$ cat src/rtl/decode_stage.sv
// Pipeline ID stage: decode, register file with WB bypass, branch/jump resolution, ID/EX register.
// Latency: targets and PCSel are combinational; ID/EX outputs appear one clock after the inputs.
// No backpressure: a stalled ID is turned into a bubble by the hazard unit through ID_EX_Clr.
module decode_stage (
    input  logic        clk,
    input  logic        reset,
    input  logic [31:0] PC1,
    input  logic [31:0] Instr1,
    input  logic        WB_We,
    input  logic [4:0]  WB_A3,
    input  logic [31:0] WB_WD,
    input  logic        FwdRS_M,
    input  logic        FwdRT_M,
    input  logic [31:0] M_Data,
    input  logic        ID_EX_Clr,
    output logic [1:0]  PCSel,
    output logic [31:0] PC_beq,
    output logic [31:0] PC_j,
    output logic [31:0] PC_jr,
    output logic [31:0] PC2,
    output logic [31:0] Instr2,
    output logic [31:0] RS2,
    output logic [31:0] RT2,
    output logic [31:0] EXT2,
    output logic [4:0]  A3_2
);

    localparam logic [5:0] OP_R    = 6'b000000;
    localparam logic [5:0] OP_ORI  = 6'b001101;
    localparam logic [5:0] OP_LW   = 6'b100011;
    localparam logic [5:0] OP_SW   = 6'b101011;
    localparam logic [5:0] OP_BEQ  = 6'b000100;
    localparam logic [5:0] OP_LUI  = 6'b001111;
    localparam logic [5:0] OP_J    = 6'b000010;
    localparam logic [5:0] OP_JAL  = 6'b000011;
    localparam logic [5:0] F_ADDU  = 6'b100001;
    localparam logic [5:0] F_SUBU  = 6'b100011;
    localparam logic [5:0] F_JR    = 6'b001000;

    logic [5:0]  op;
    logic [5:0]  funct;
    logic [4:0]  rs;
    logic [4:0]  rt;
    logic [4:0]  rd;
    logic [15:0] imm;
    logic [31:0] imm_sext;

    assign op       = Instr1[31:26];
    assign rs       = Instr1[25:21];
    assign rt       = Instr1[20:16];
    assign rd       = Instr1[15:11];
    assign funct    = Instr1[5:0];
    assign imm      = Instr1[15:0];
    assign imm_sext = {{16{imm[15]}}, imm};

    logic is_addu, is_subu, is_jr, is_ori, is_lw, is_sw, is_beq, is_lui, is_j, is_jal;

    assign is_addu = (op == OP_R) && (funct == F_ADDU);
    assign is_subu = (op == OP_R) && (funct == F_SUBU);
    assign is_jr   = (op == OP_R) && (funct == F_JR);
    assign is_ori  = (op == OP_ORI);
    assign is_lw   = (op == OP_LW);
    assign is_sw   = (op == OP_SW);
    assign is_beq  = (op == OP_BEQ);
    assign is_lui  = (op == OP_LUI);
    assign is_j    = (op == OP_J);
    assign is_jal  = (op == OP_JAL);

    // $0 is never written, so after reset it always reads as zero.
    logic [31:0] regs [32];

    // Register file write from WB; a reset clears every entry.
    always_ff @(posedge clk or posedge reset) begin
        if (reset) begin
            for (int i = 0; i < 32; i++) begin
                regs[i] <= '0;
            end
        end else if (WB_We && (WB_A3 != 5'd0)) begin
            regs[WB_A3] <= WB_WD;
        end
    end

    logic [31:0] rs_raw, rt_raw, rs_v, rt_v;

    // Same-cycle WB bypass, then M-stage forwarding takes precedence over it.
    assign rs_raw = (WB_We && (WB_A3 == rs) && (rs != 5'd0)) ? WB_WD : regs[rs];
    assign rt_raw = (WB_We && (WB_A3 == rt) && (rt != 5'd0)) ? WB_WD : regs[rt];
    assign rs_v   = FwdRS_M ? M_Data : rs_raw;
    assign rt_v   = FwdRT_M ? M_Data : rt_raw;

    // Targets are always driven; PCSel decides which one fetch uses.
    assign PC_beq = PC1 + 32'd4 + {imm_sext[29:0], 2'b00};
    assign PC_j   = {PC1[31:28], Instr1[25:0], 2'b00};
    assign PC_jr  = rs_v;

    logic [31:0] ext;
    logic [4:0]  a3;

    // Decode immediate extension, destination register and next-PC select.
    always_comb begin
        ext   = '0;
        a3    = '0;
        PCSel = 2'b00;
        if (is_ori) begin
            ext = {16'h0000, imm};
        end else if (is_lui) begin
            ext = {imm, 16'h0000};
        end else if (is_lw || is_sw || is_beq) begin
            ext = imm_sext;
        end
        if (is_addu || is_subu) begin
            a3 = rd;
        end else if (is_ori || is_lui || is_lw) begin
            a3 = rt;
        end else if (is_jal) begin
            a3 = 5'd31;
        end
        if (is_beq && (rs_v == rt_v)) begin
            PCSel = 2'b01;
        end else if (is_j || is_jal) begin
            PCSel = 2'b10;
        end else if (is_jr) begin
            PCSel = 2'b11;
        end
    end

    // ID/EX pipeline register: reset beats bubble insertion, which beats load.
    always_ff @(posedge clk or posedge reset) begin
        if (reset) begin
            PC2    <= '0;
            Instr2 <= '0;
            RS2    <= '0;
            RT2    <= '0;
            EXT2   <= '0;
            A3_2   <= '0;
        end else if (ID_EX_Clr) begin
            PC2    <= '0;
            Instr2 <= '0;
            RS2    <= '0;
            RT2    <= '0;
            EXT2   <= '0;
            A3_2   <= '0;
        end else begin
            PC2    <= PC1;
            Instr2 <= Instr1;
            RS2    <= rs_v;
            RT2    <= rt_v;
            EXT2   <= ext;
            A3_2   <= a3;
        end
    end

endmodule

$ cat config.mk
export PLATFORM = ihp-sg13g2
export DESIGN_NAME = decode_stage
export DESIGN_NICKNAME = d
export VERILOG_FILES = /design/src/rtl/decode_stage.sv
export SDC_FILE = /design/constraint.sdc
export NUM_CORES = 2
export LEC_CHECK = 0
export ABC_AREA = 0
export ABC_CLOCK_PERIOD_IN_PS = 62500
export BUFFER_PORTS_ARGS = -buffer_cell sg13g2_buf_2
export CORE_MARGIN = 20
export CORE_UTILIZATION = 55
export CTS_BUF_LIST = sg13g2_buf_8
export CTS_CLUSTER_SIZE = 6
export DETAILED_ROUTE_END_ITERATION = 6
export PLACE_DENSITY = 0.76
export SLEW_MARGIN = 20
export SYNTH_ARGS = -nofsm -noshare
export SYNTH_HDL_FRONTEND = slang
export SYNTH_SLANG_ARGS = --single-unit
$ cat constraint.sdc
create_clock -name clk -period 62.5 [get_ports clk]
set_clock_uncertainty 0.2 [all_clocks]
set_input_delay 6.25 -clock clk [delete_from_list [all_inputs] [get_ports clk]]
set_output_delay 6.25 -clock clk [all_outputs]
set_load 0.05 [all_outputs]
$ cat ihp-sg13g2_excerpts/config.mk
# Some lines of ihp-sg13g2/config.mk
# A value set with ?= is a default, which the design's own settings replace.
export DONT_USE_CELLS += \
sg13g2_lgcp_1 \
sg13g2_sighold \
sg13g2_slgcp_1 \
sg13g2_dfrbp_2
export MIN_ROUTING_LAYER    ?= Metal2
export MAX_ROUTING_LAYER    ?= Metal5
$ cat ihp-sg13g2_excerpts/tech.lef
# Some lines of ihp-sg13g2/lef/sg13g2_tech.lef
LAYER Metal2
  TYPE ROUTING ;
  DIRECTION VERTICAL ;
  PITCH 0.48 ;
  WIDTH 0.20 ;
END Metal2
LAYER Metal3
  TYPE ROUTING ;
  DIRECTION HORIZONTAL ;
  PITCH 0.42 ;
  WIDTH 0.20 ;
END Metal3
LAYER Metal4
  TYPE ROUTING ;
  DIRECTION VERTICAL ;
  PITCH 0.48 ;
  WIDTH 0.20 ;
END Metal4
LAYER Metal5
  TYPE ROUTING ;
  DIRECTION HORIZONTAL ;
  PITCH 0.42 ;
  WIDTH 0.20 ;
END Metal5
# Some lines of ihp-sg13g2/lef/sg13g2_stdcell.lef
SITE CoreSite
  CLASS CORE ;
  SIZE 0.48 BY 3.78 ;
END CoreSite
$ cat ihp-sg13g2_excerpts/setRC.tcl
# Some lines of ihp-sg13g2/setRC.tcl
# kohm/um and pF/um, for estimates until the routed wires are extracted.
set_layer_rc -layer Metal2 -resistance 2.53519E-03 -capacitance 1.69121E-04
set_layer_rc -layer Metal3 -resistance 1.54329E-03 -capacitance 1.82832E-04
set_layer_rc -layer Metal4 -resistance 6.31424E-04 -capacitance 1.66454E-04
set_layer_rc -layer Metal5 -resistance 6.84051E-04 -capacitance 8.57431E-05
set_wire_rc -signal -resistance 2.07259E-03 -capacitance 1.73072E-04
set_wire_rc -clock -resistance 2.48603E-03 -capacitance 1.44812E-04
$ cat ihp-sg13g2_excerpts/cells.lib
/* An excerpt, not the whole library; the values are those that the flow read. It holds, for a
   selection of cell families, the type with the most total area after synthesis. It also covers
   part of the worst setup path after synthesis. Some of that path's arcs have their delay table,
   with only the index points near the path's slews and loads. Of an arc's conditions, only those
   that set its delay on the path are kept. Other cells, attributes and tables are omitted. */
/* ihp-sg13g2/lib/sg13g2_stdcell_typ_1p20V_25C.lib */
library (sg13g2_stdcell_typ_1p20V_25C) {
  delay_model : table_lookup;
  capacitive_load_unit (1,pf);
  leakage_power_unit : "1pW";
  time_unit : "1ns";
  voltage_unit : "1V";
  input_threshold_pct_fall : 50;
  input_threshold_pct_rise : 50;
  nom_temperature : 25;
  nom_voltage : 1.2;
  output_threshold_pct_fall : 50;
  output_threshold_pct_rise : 50;
  slew_lower_threshold_pct_fall : 20;
  slew_lower_threshold_pct_rise : 20;
  slew_upper_threshold_pct_fall : 80;
  slew_upper_threshold_pct_rise : 80;
  operating_conditions (sg13g2_stdcell_typ_1p20V_25C) {
    process : 1;
    temperature : 25;
    voltage : 1.2;
  }
  lu_table_template (TIMING_DELAY_7x7ds1) {
    variable_1 : input_net_transition;
    variable_2 : total_output_net_capacitance;
  }
  cell (sg13g2_a221oi_1) {
    area : 14.5152;
    pin (Y) {
      direction : "output";
      function : "!((A1*A2)+(B1*B2)+C1)";
      timing () {
        related_pin : "A2";
        timing_sense : negative_unate;
        timing_type : combinational;
        when : "(A1 * B1 * !B2 * !C1)";
        cell_rise (TIMING_DELAY_7x7ds1) {
          index_1 ("0.0186, 0.0966, 0.174");
          index_2 ("0.001, 0.0234");
          values ( \
            "0.118621, 0.318279", \
            "0.148888, 0.349803", \
            "0.16945, 0.373222" \
          );
        }
      }
    }
    pin (A1) {
      direction : "input";
      capacitance : 0.00296655;
    }
    pin (A2) {
      direction : "input";
      capacitance : 0.00300247;
    }
    pin (B1) {
      direction : "input";
      capacitance : 0.00292453;
    }
    pin (B2) {
      direction : "input";
      capacitance : 0.00302059;
    }
    pin (C1) {
      direction : "input";
      capacitance : 0.0028559;
    }
  }
  cell (sg13g2_buf_1) {
    area : 7.2576;
    cell_leakage_power : 110.317;
    pin (X) {
      direction : "output";
      function : "A";
      timing () {
        related_pin : "A";
        timing_sense : positive_unate;
        timing_type : combinational;
        cell_rise (TIMING_DELAY_7x7ds1) {
          index_1 ("0.0186, 0.0966, 0.174");
          index_2 ("0.0648, 0.108");
          values ( \
            "0.230819, 0.350969", \
            "0.26469, 0.385024", \
            "0.286279, 0.406452" \
          );
        }
      }
    }
    pin (A) {
      direction : "input";
      capacitance : 0.00226339;
    }
  }
  cell (sg13g2_dfrbpq_1) {
    area : 48.9888;
    cell_leakage_power : 510.516;
    pin (Q) {
      direction : "output";
      function : "IQ";
    }
    pin (CLK) {
      direction : "input";
      capacitance : 0.00276968;
    }
    pin (D) {
      direction : "input";
      capacitance : 0.00141962;
    }
    pin (RESET_B) {
      direction : "input";
      capacitance : 0.00508666;
    }
    ff (IQ,IQN) {
      clear : "RESET_B'";
      clocked_on : "CLK";
      next_state : "D";
    }
  }
  cell (sg13g2_mux2_1) {
    area : 18.144;
    cell_leakage_power : 246.339;
    pin (X) {
      direction : "output";
      function : "(!S*A0)+(S*A1)";
    }
    pin (A0) {
      direction : "input";
      capacitance : 0.00278055;
    }
    pin (A1) {
      direction : "input";
      capacitance : 0.00288461;
    }
    pin (S) {
      direction : "input";
      capacitance : 0.00505031;
    }
  }
  cell (sg13g2_mux4_1) {
    area : 38.1024;
    pin (X) {
      direction : "output";
      function : "(A0*(!S0*!S1))+(A1*(S0*!S1))+(A2*(!S0*S1))+(A3*(S0*S1))";
      timing () {
        related_pin : "A3";
        timing_sense : positive_unate;
        timing_type : combinational;
        cell_fall (TIMING_DELAY_7x7ds1) {
          index_1 ("0.0186, 0.0966, 0.174");
          index_2 ("0.001, 0.0234");
          values ( \
            "0.171646, 0.252591", \
            "0.202228, 0.283032", \
            "0.227146, 0.308496" \
          );
        }
      }
    }
    pin (A0) {
      direction : "input";
      capacitance : 0.0027824;
    }
    pin (A1) {
      direction : "input";
      capacitance : 0.00275974;
    }
    pin (A2) {
      direction : "input";
      capacitance : 0.00278105;
    }
    pin (A3) {
      direction : "input";
      capacitance : 0.00284281;
    }
    pin (S0) {
      direction : "input";
      capacitance : 0.00824878;
    }
    pin (S1) {
      direction : "input";
      capacitance : 0.00501805;
    }
  }
  cell (sg13g2_nand4_1) {
    area : 10.8864;
    pin (Y) {
      direction : "output";
      function : "!(A*B*C*D)";
      timing () {
        related_pin : "D";
        timing_sense : negative_unate;
        timing_type : combinational;
        cell_fall (TIMING_DELAY_7x7ds1) {
          index_1 ("0.0966, 0.174");
          index_2 ("0.001, 0.0234, 0.039");
          values ( \
            "0.108794, 0.289985, 0.412895", \
            "0.1265, 0.313436, 0.436884" \
          );
        }
      }
    }
    pin (A) {
      direction : "input";
      capacitance : 0.00287103;
    }
    pin (B) {
      direction : "input";
      capacitance : 0.00301034;
    }
    pin (C) {
      direction : "input";
      capacitance : 0.00302907;
    }
    pin (D) {
      direction : "input";
      capacitance : 0.00299934;
    }
  }
  cell (sg13g2_nor4_1) {
    area : 10.8864;
    pin (Y) {
      direction : "output";
      function : "!(A+B+C+D)";
      timing () {
        related_pin : "A";
        timing_sense : negative_unate;
        timing_type : combinational;
        cell_rise (TIMING_DELAY_7x7ds1) {
          index_1 ("0.0186, 0.0966, 0.174");
          index_2 ("0.001, 0.0234");
          values ( \
            "0.11587, 0.382602", \
            "0.141161, 0.408673", \
            "0.158012, 0.427982" \
          );
        }
      }
    }
    pin (A) {
      direction : "input";
      capacitance : 0.00298675;
    }
    pin (B) {
      direction : "input";
      capacitance : 0.003003;
    }
    pin (C) {
      direction : "input";
      capacitance : 0.00297233;
    }
    pin (D) {
      direction : "input";
      capacitance : 0.00283259;
    }
  }
  cell (sg13g2_o21ai_1) {
    area : 9.072;
    cell_leakage_power : 126.64;
    pin (Y) {
      direction : "output";
      function : "!((A1+A2)*B1)";
      timing () {
        related_pin : "A1";
        timing_sense : negative_unate;
        timing_type : combinational;
        cell_rise (TIMING_DELAY_7x7ds1) {
          index_1 ("0.0186, 0.0966");
          index_2 ("0.039, 0.0648");
          values ( \
            "0.330984, 0.508018", \
            "0.363672, 0.540956" \
          );
        }
      }
    }
    pin (A1) {
      direction : "input";
      capacitance : 0.00337155;
    }
    pin (A2) {
      direction : "input";
      capacitance : 0.0033406;
    }
    pin (B1) {
      direction : "input";
      capacitance : 0.00320963;
    }
  }
  cell (sg13g2_xnor2_1) {
    area : 14.5152;
    pin (Y) {
      direction : "output";
      function : "!(A^B)";
      timing () {
        related_pin : "A";
        timing_sense : non_unate;
        timing_type : combinational;
        cell_rise (TIMING_DELAY_7x7ds1) {
          index_1 ("0.174, 0.3294, 0.6408");
          index_2 ("0.001, 0.0234");
          values ( \
            "0.0990472, 0.246367", \
            "0.12188, 0.295512", \
            "0.150674, 0.374493" \
          );
        }
      }
    }
    pin (A) {
      direction : "input";
      capacitance : 0.00562179;
    }
    pin (B) {
      direction : "input";
      capacitance : 0.00508831;
    }
  }
}
* After elaboration in Yosys (flattened, before gate mapping)
Cells that the tools add are included.
Word-level totals: register bits after elaboration 1189
Cells by class: add/sub/neg operators 2, order comparisons 4, equal/unequal tests 13, multiplexer cells 28, bitwise gates (word level) 3, reductions and logical operators 20
Operators with widths (number):
- 1024-bit bitwise mux | 1
- 32-bit 2-to-1 mux | 17
- 32-bit binary-select mux with 5-bit select | 2
- 32-bit demux with 5-bit select | 1
- 32-bit by 3-bit adder with 32-bit output (second input constant) | 1
- 32-bit adder | 1
- 32-bit equality test | 1
- 6-bit equality test (second input constant) | 4
- 5-bit 2-to-1 mux | 4
- 6-bit by 4-bit equality test with 1-bit output (second input constant) | 3
- 6-bit greater-or-equal comparator (second input constant) | 3
- 5-bit NOT with 6-bit output | 3
- 5-bit nonzero test | 3
- 6-bit by 2-bit equality test with 1-bit output (second input constant) | 2
- 5-bit equality test | 2
- 1-bit logical AND | 10
- 6-bit by 3-bit equality test with 1-bit output (second input constant) | 1
- 6-bit zero test | 1
- 1-bit logical OR | 6
- 6-bit by 1-bit less-than comparator with 1-bit output (second input constant) | 1
- 2-bit 2-to-1 mux | 3

* Longest topological paths before layout
depth after elaboration 9, mapped depth 16, gate-level depth less buffers 11

* Least setup slack after synthesis
OpenSTA, ideal clock, no wires.
path kind input port to output port, start input port Instr1[22], end output port PCSel[0], arrival 8549 ps, required time 56050 ps, slack 47501 ps, cell stages on the path 11, cells stage by stage buf_4 > buf_1 > mux4_1 > mux4_1 > a221oi_1 > a21oi_1 > xnor2_1 > nand2_1 > nor4_1 > nand4_1 > o21ai_1
On the way: longest elaborated chain between the ends 9, elaborated cells between the ends (all ways) 13, classes of those cells eq/ne: 2; mux: 6; bitwise: 1; reduce/logical: 4
RTL lines:
- from (decl) | RTL line 8 | input logic [31:0] Instr1,
- 5-bit NOT with 6-bit output (implied by the code) | RTL line 86 | assign rs_raw = (WB_We && (WB_A3 == rs) && (rs != 5'd0)) ? WB_WD : regs[rs];
- 32-bit binary-select mux with 5-bit select | RTL line 86
- 32-bit 2-to-1 mux (implied by the code) (2 in series) | RTL line 86
- 32-bit 2-to-1 mux (*) | RTL line 86
- 32-bit 2-to-1 mux (*) | RTL line 88 | assign rs_v = FwdRS_M ? M_Data : rs_raw;
- via PC_jr[4] | RTL line 19 | output logic [31:0] PC_jr,
- 32-bit equality test (*) | RTL line 118 | if (is_beq && (rs_v == rt_v)) begin
- 1-bit logical AND (*) | RTL line 118
- 2-bit 2-to-1 mux (*) | RTL line 118
- to (decl) | RTL line 16 | output logic [1:0] PCSel,
The timed path passes the listed nets; every way through them passes the cells marked *. The select of a mux whose other input is x is not followed.

* Final worst setup path
start input port Instr1[23], end output port PCSel[0]
On the way: longest elaborated chain between the ends 9, elaborated cells between the ends (all ways) 13, classes of those cells eq/ne: 2; mux: 6; bitwise: 1; reduce/logical: 4
RTL lines (RTL line):
- 5-bit NOT with 6-bit output (implied by the code) | 86
- 32-bit binary-select mux with 5-bit select | 86
- 32-bit 2-to-1 mux (implied by the code) (2 in series) | 86
- 32-bit 2-to-1 mux (*) | 86
- 32-bit 2-to-1 mux (*) | 88
- 32-bit equality test (*) | 118
- 1-bit logical AND (*) | 118
- 2-bit 2-to-1 mux (*) | 118
Every way passes the cells marked *; elsewhere a longest branch is shown, timed or not. The select of a mux whose other input is x is not followed.

* The excerpt's cells in the synthesized netlist
Instances and area:
- dfrbpq_1 | number 1157, area 56680.0 sq um
- mux2_1 | number 1172, area 21264.8 sq um
- mux4_1 | number 446, area 16993.7 sq um
- buf_1 | number 429, area 3113.5 sq um
- o21ai_1 | number 173, area 1569.5 sq um
- a221oi_1 | number 80, area 1161.2 sq um
- xnor2_1 | number 70, area 1016.1 sq um
- nand4_1 | number 26, area 283.0 sq um
- nor4_1 | number 11, area 119.8 sq um
- other types (25) | number 1232, area 11702.9 sq um
- total | number 4796, area 113904.4 sq um

* Slew, load and delay along the worst setup path after synthesis
OpenSTA, ideal clock, no wires.
Launch: path kind input port to output port, arrival at the input port 6.2500 ns
Arcs:
- buf_4 | timing arc A->X, transitions rise->rise, input slew 0.0000 ns, output load 0.0295 pF, arc delay 0.0841 ns
- buf_1 | timing arc A->X, transitions rise->rise, input slew 0.0456 ns, output load 0.0936 pF, arc delay 0.3226 ns
- mux4_1 | timing arc S0->X, transitions rise->fall, input slew 0.3868 ns, output load 0.0028 pF, arc delay 0.3136 ns
- mux4_1 | timing arc A3->X, transitions fall->fall, input slew 0.0454 ns, output load 0.0030 pF, arc delay 0.1892 ns
- a221oi_1 | timing arc A2->Y, transitions fall->rise, input slew 0.0384 ns, output load 0.0031 pF, arc delay 0.1450 ns
- a21oi_1 | timing arc A2->Y, transitions rise->fall, input slew 0.1119 ns, output load 0.0578 pF, arc delay 0.3243 ns
- xnor2_1 | timing arc A->Y, transitions fall->rise, input slew 0.3390 ns, output load 0.0029 pF, arc delay 0.1378 ns
- nand2_1 | timing arc A->Y, transitions rise->fall, input slew 0.1095 ns, output load 0.0030 pF, arc delay 0.0656 ns
- nor4_1 | timing arc A->Y, transitions fall->rise, input slew 0.0466 ns, output load 0.0031 pF, arc delay 0.1502 ns
- nand4_1 | timing arc D->Y, transitions rise->fall, input slew 0.1212 ns, output load 0.0033 pF, arc delay 0.1330 ns
- o21ai_1 | timing arc A1->Y, transitions fall->rise, input slew 0.0837 ns, output load 0.0500 pF, arc delay 0.4338 ns
At the end point: arrival 8.5493 ns, required time 56.0500 ns, slack 47.5007 ns

==> results.tsv <==
stage	metric	value	unit
run_status	status	finished, violations left	
run_status	failing checks	max-fanout violations	
timing	FMAX	56.2	MHz
grt	first-pass GRT wire length	411000	um
synth	top_reg_cell synth	dfrbpq_1	
timing	max_slew headroom	0.586	
timing	RSZ-0062 raised after global routing	no	
final_layout	Area Overhead vs Synth	8.20	%
final_layout	Post-Layout Cell Count	5598	
floorplan	Die Wd	495	um
setup_path	Slowest-stage cell, CP	buf_1	
drt	Routed WL per cell	52.9	um
drt	TritonRoute pass-1 iters	7	
timing	pins over their fanout limit	1	
setup_path	Setup CP Type	input port to output pin	
setup_path	Startpoint Class	input port	
floorplan	core area	0.204	sq mm
drt	DR vias/cell	8.09	
synth	post-synthesis sequential area ratio	0.498	
synth	synth unique cells	34	
cts	H-Tree Depth	5	
cts	Inserted Clock Buffers	242	
cts	clock root cell	buf_8	
timing	Tmin final	17.80	ns
drt	DRC	0	
setup_path	CP Max Fanout	8	
cts	Skew-Pair Late Insertion Delay	0.49	ns
hold_path	path type of the worst min-delay path	flip-flop to flip-flop	
final_layout	layout cell share with drive strength beyond 1	0.115	
grt	Global Route Usage Sum	0.150	
floorplan	Site Rows	119	
power	Int Power	1620	uW
cts	Worst-path clk slew	0.03	ns
power	sw power	413	uW
drt	WL Metal2	132000	um
power	Peak VDD IR	0.278	mV
setup_path	most used cell, CP	buf_1	
drt	vias	45300	
setup_path	Buf+Inv Stages, Crit Path	12	
timing	Worst Max-Slew Pin Slew	1.04	ns
floorplan	Die Y-Extent	495	um
synth	Mapped Area	0.114	sq mm
drt	final WL	296000	um
run	Max Cap Viol	0	
timing	crit share post-route	0.285	
cts	CTS tree	built	
floorplan	Top Ports	402	
synth	Synth area leader	dfrbpq_1	
final_layout	n_diodes	0	
synth	#FFs+latches synth	1157	
drt	remaining antenna violation count	0	
floorplan	die area	0.245	sq mm
drt	DR WL Metal4	17500	um
timing	Post-Route Setup TNS	0	ns
drt	Starting DRT DRC Count	3990	
drt	Metal3 WL post-DR	145000	um
synth	synth top area cells	dfrbpq_1, mux2_1, mux4_1	
synth	mux share of post-synthesis cell area	0.336	
floorplan	Initial Utilization	0.557	
timing	max-slew violations	0	
power	Leak	5.96	uW
setup_path	CP top delay family	buffers and inverters	
synth	Mapped Avg Cell Area	23.8	sq um
placement	Final GP Congestion	0.551	
synth	Cells after Synth	4796	
power	Logic pwr share	0.148	
cts	Post-CTS Resized	0	
power	Sw Share	0.203	
synth	xor/xnor share of the synthesized area	0.0121	
grt	initial antenna violation count	1	
synth	fraction of the mapped netlist area in simple logic gates	0.0586	
synth	yosys warns	1	
setup_path	critical path cell sequence	buf_2 > buf_1 > buf_1 > buf_1 > buf_1 > buf_1 > buf_1 > buf_1 > buf_1 > buf_1 > buf_1 > mux4_1 > mux4_1 > nand2b_1 > o21ai_1 > a21oi_1 > xor2_1 > nor4_1 > nand4_1 > o21ai_1 > buf_2	
setup_path	worst endpoint data arrival time	11.35	ns
final_layout	Layout Nets	5737	
setup_path	Required @ worst endpoint	56.05	ns
grt	grt total ovfl	0	
cts	clk sink count	1157	
power	Seq pwr share	0.608	
power	pwr/cell area	16.5	mW/mm^2
floorplan	Tap Cells	0	
timing	Final Hold Violating Endpoints	0	
final_layout	filler instances	9504	
cts	postcts setup bufs	0	
placement	PortBufs	399	
grt	largest net degree at the start of global routing	17	
setup_path	Crit. End Element	output pin	
synth	post-synthesis compound-gate area fraction	0.0415	
cts	hold buffer count at CTS	0	
grt	vias in the first global route	45200	
cts	Max Root-Sink Buffers	4	
timing	Setup-failing EPs final	0	
power	Clk network pwr share	0.244	
synth	largest family of logic cells by synthesized area	multiplexers	
synth	post-synth top area share	0.498	
placement	Final HPWL DP	227000	um
placement	Post-Place Cells	5354	
setup_path	Largest stage delay, worst path	0.35	ns
## worst register-to-register path: stages, from the launching register on
cell and delay, ns:
dfrbpq_1 0.20, mux4_1 0.18, mux4_1 0.19, nand2b_1 0.09, o21ai_1 0.13, a221oi_1 0.82, nor2b_1 0.28
## power groups by stage
stage	registers (uW)	logic [uW]	clock network [uW]
2_1_floorplan	1300	223	0
3_3_place_gp	1240	290	0
3_5_place_dp	1240	295	0
4_1_cts	1230	297	485
5_1_grt	1250	317	513
6_report	1240	301	497
## sequential cells by signal (all words and copies together) (netlist names)
signal and count:
PC2 32, EXT2 32, RT2 32, A3_2 5
regs 992, RS2 32, Instr2 32
## metal layers
layer   up-vias  part of all wire  global-route usage
Metal3     2089              0.49               0.264
Metal4      122             0.059             0.00866
Metal5        -            0.0056             0.00178
Metal2    22500              0.45               0.332
Metal1    20500                 -                   -
## cells by family (layout without fill, tap and decap cells)
| kind of cell | after synthesis | in the layout |
|---|---|---|
| multiplexers | 1618 | 1618 |
| flip-flops | 1157 | 1157 |
| AND/OR/NAND/NOR | 772 | 772 |
| buffers and inverters | 708 | 1509 |
| AO/OA/AOI/OAI | 445 | 445 |
| XOR/XNOR | 95 | 95 |
| other | 1 | 2 |
## worst paths after layout
path                                        from  cells past startpoint                    end  slack (ns)
min in group asynchronous                  reset                      3  regs[472]$_DFFE_PP0P_        6.16
min reg2reg                regs[782]$_DFFE_PP0P_                      2  regs[782]$_DFFE_PP0P_        0.10
max reg2reg                 regs[64]$_DFFE_PP0P_                      6       RS2[0]$_DFF_PP0_       60.27
min                        regs[782]$_DFFE_PP0P_                      2  regs[782]$_DFFE_PP0P_        0.10
max in group asynchronous                  reset                     11  regs[360]$_DFFE_PP0P_       53.79
max                                   Instr1[23]                     21               PCSel[0]       44.70
## cell type report
cell class | instances | area (sq um) | area share
Sequential cell | 1157 | 56700 | 0.460
Tie cell | 2 | 14.5 | 0.000118
Timing Repair Buffer | 1191 | 9370 | 0.0760
Multi-Input combinational cell | 2930 | 51000 | 0.414
Clock buffer | 243 | 5730 | 0.0465
Clock inverter | 1 | 5.44 | 0.0000442
Inverter | 74 | 403 | 0.00327
## cells in the mapped netlist (11+ instances only)
cell	n
a21o_1	23
a21oi_1	73
a221oi_1	80
a22oi_1	95
and2_1	28
and3_1	13
and4_1	12
buf_1	429
buf_2	94
buf_4	90
buf_8	21
dfrbpq_1	1157
inv_1	74
mux2_1	1172
mux4_1	446
nand2_1	174
nand2b_1	97
nand3_1	47
nand4_1	26
nor2_1	154
nor2b_1	122
nor3_1	52
nor4_1	11
o21ai_1	173
or2_1	18
xnor2_1	70
xor2_1	25
## stage by stage
step / power (uW) / util / setup slack, ns / cell area (sq um) / hold slack (ns)
floorplan: 1530 / - / 36.48 / 114000 / 0.0718
finish: 2040 / 0.603 / 44.70 / 123000 / 0.105
CTS: 2020 / 0.603 / 44.85 / 123000 / 0.104
global placement: 1530 / 0.575 / 44.97 / 118000 / 0.0834
detailed placement: 1540 / 0.575 / 44.85 / 118000 / 0.0950
global route: 2080 / 0.603 / 44.53 / 123000 / 0.125
## layout by cell type (no fill, tap or decap), types with 95 or more instances in the layout
master / synthesis / layout
mux2_1: 1172 / 1172
o21ai_1: 173 / 173
nor2_1: 154 / 154
buf_8: 21 / 243
nand2_1: 174 / 174
nor2b_1: 122 / 122
nand2b_1: 97 / 97
buf_2: 94 / 399
mux4_1: 446 / 446
dfrbpq_1: 1157 / 1157
buf_1: 429 / 792
a22oi_1: 95 / 95
(Power assumes the default switching activity.)
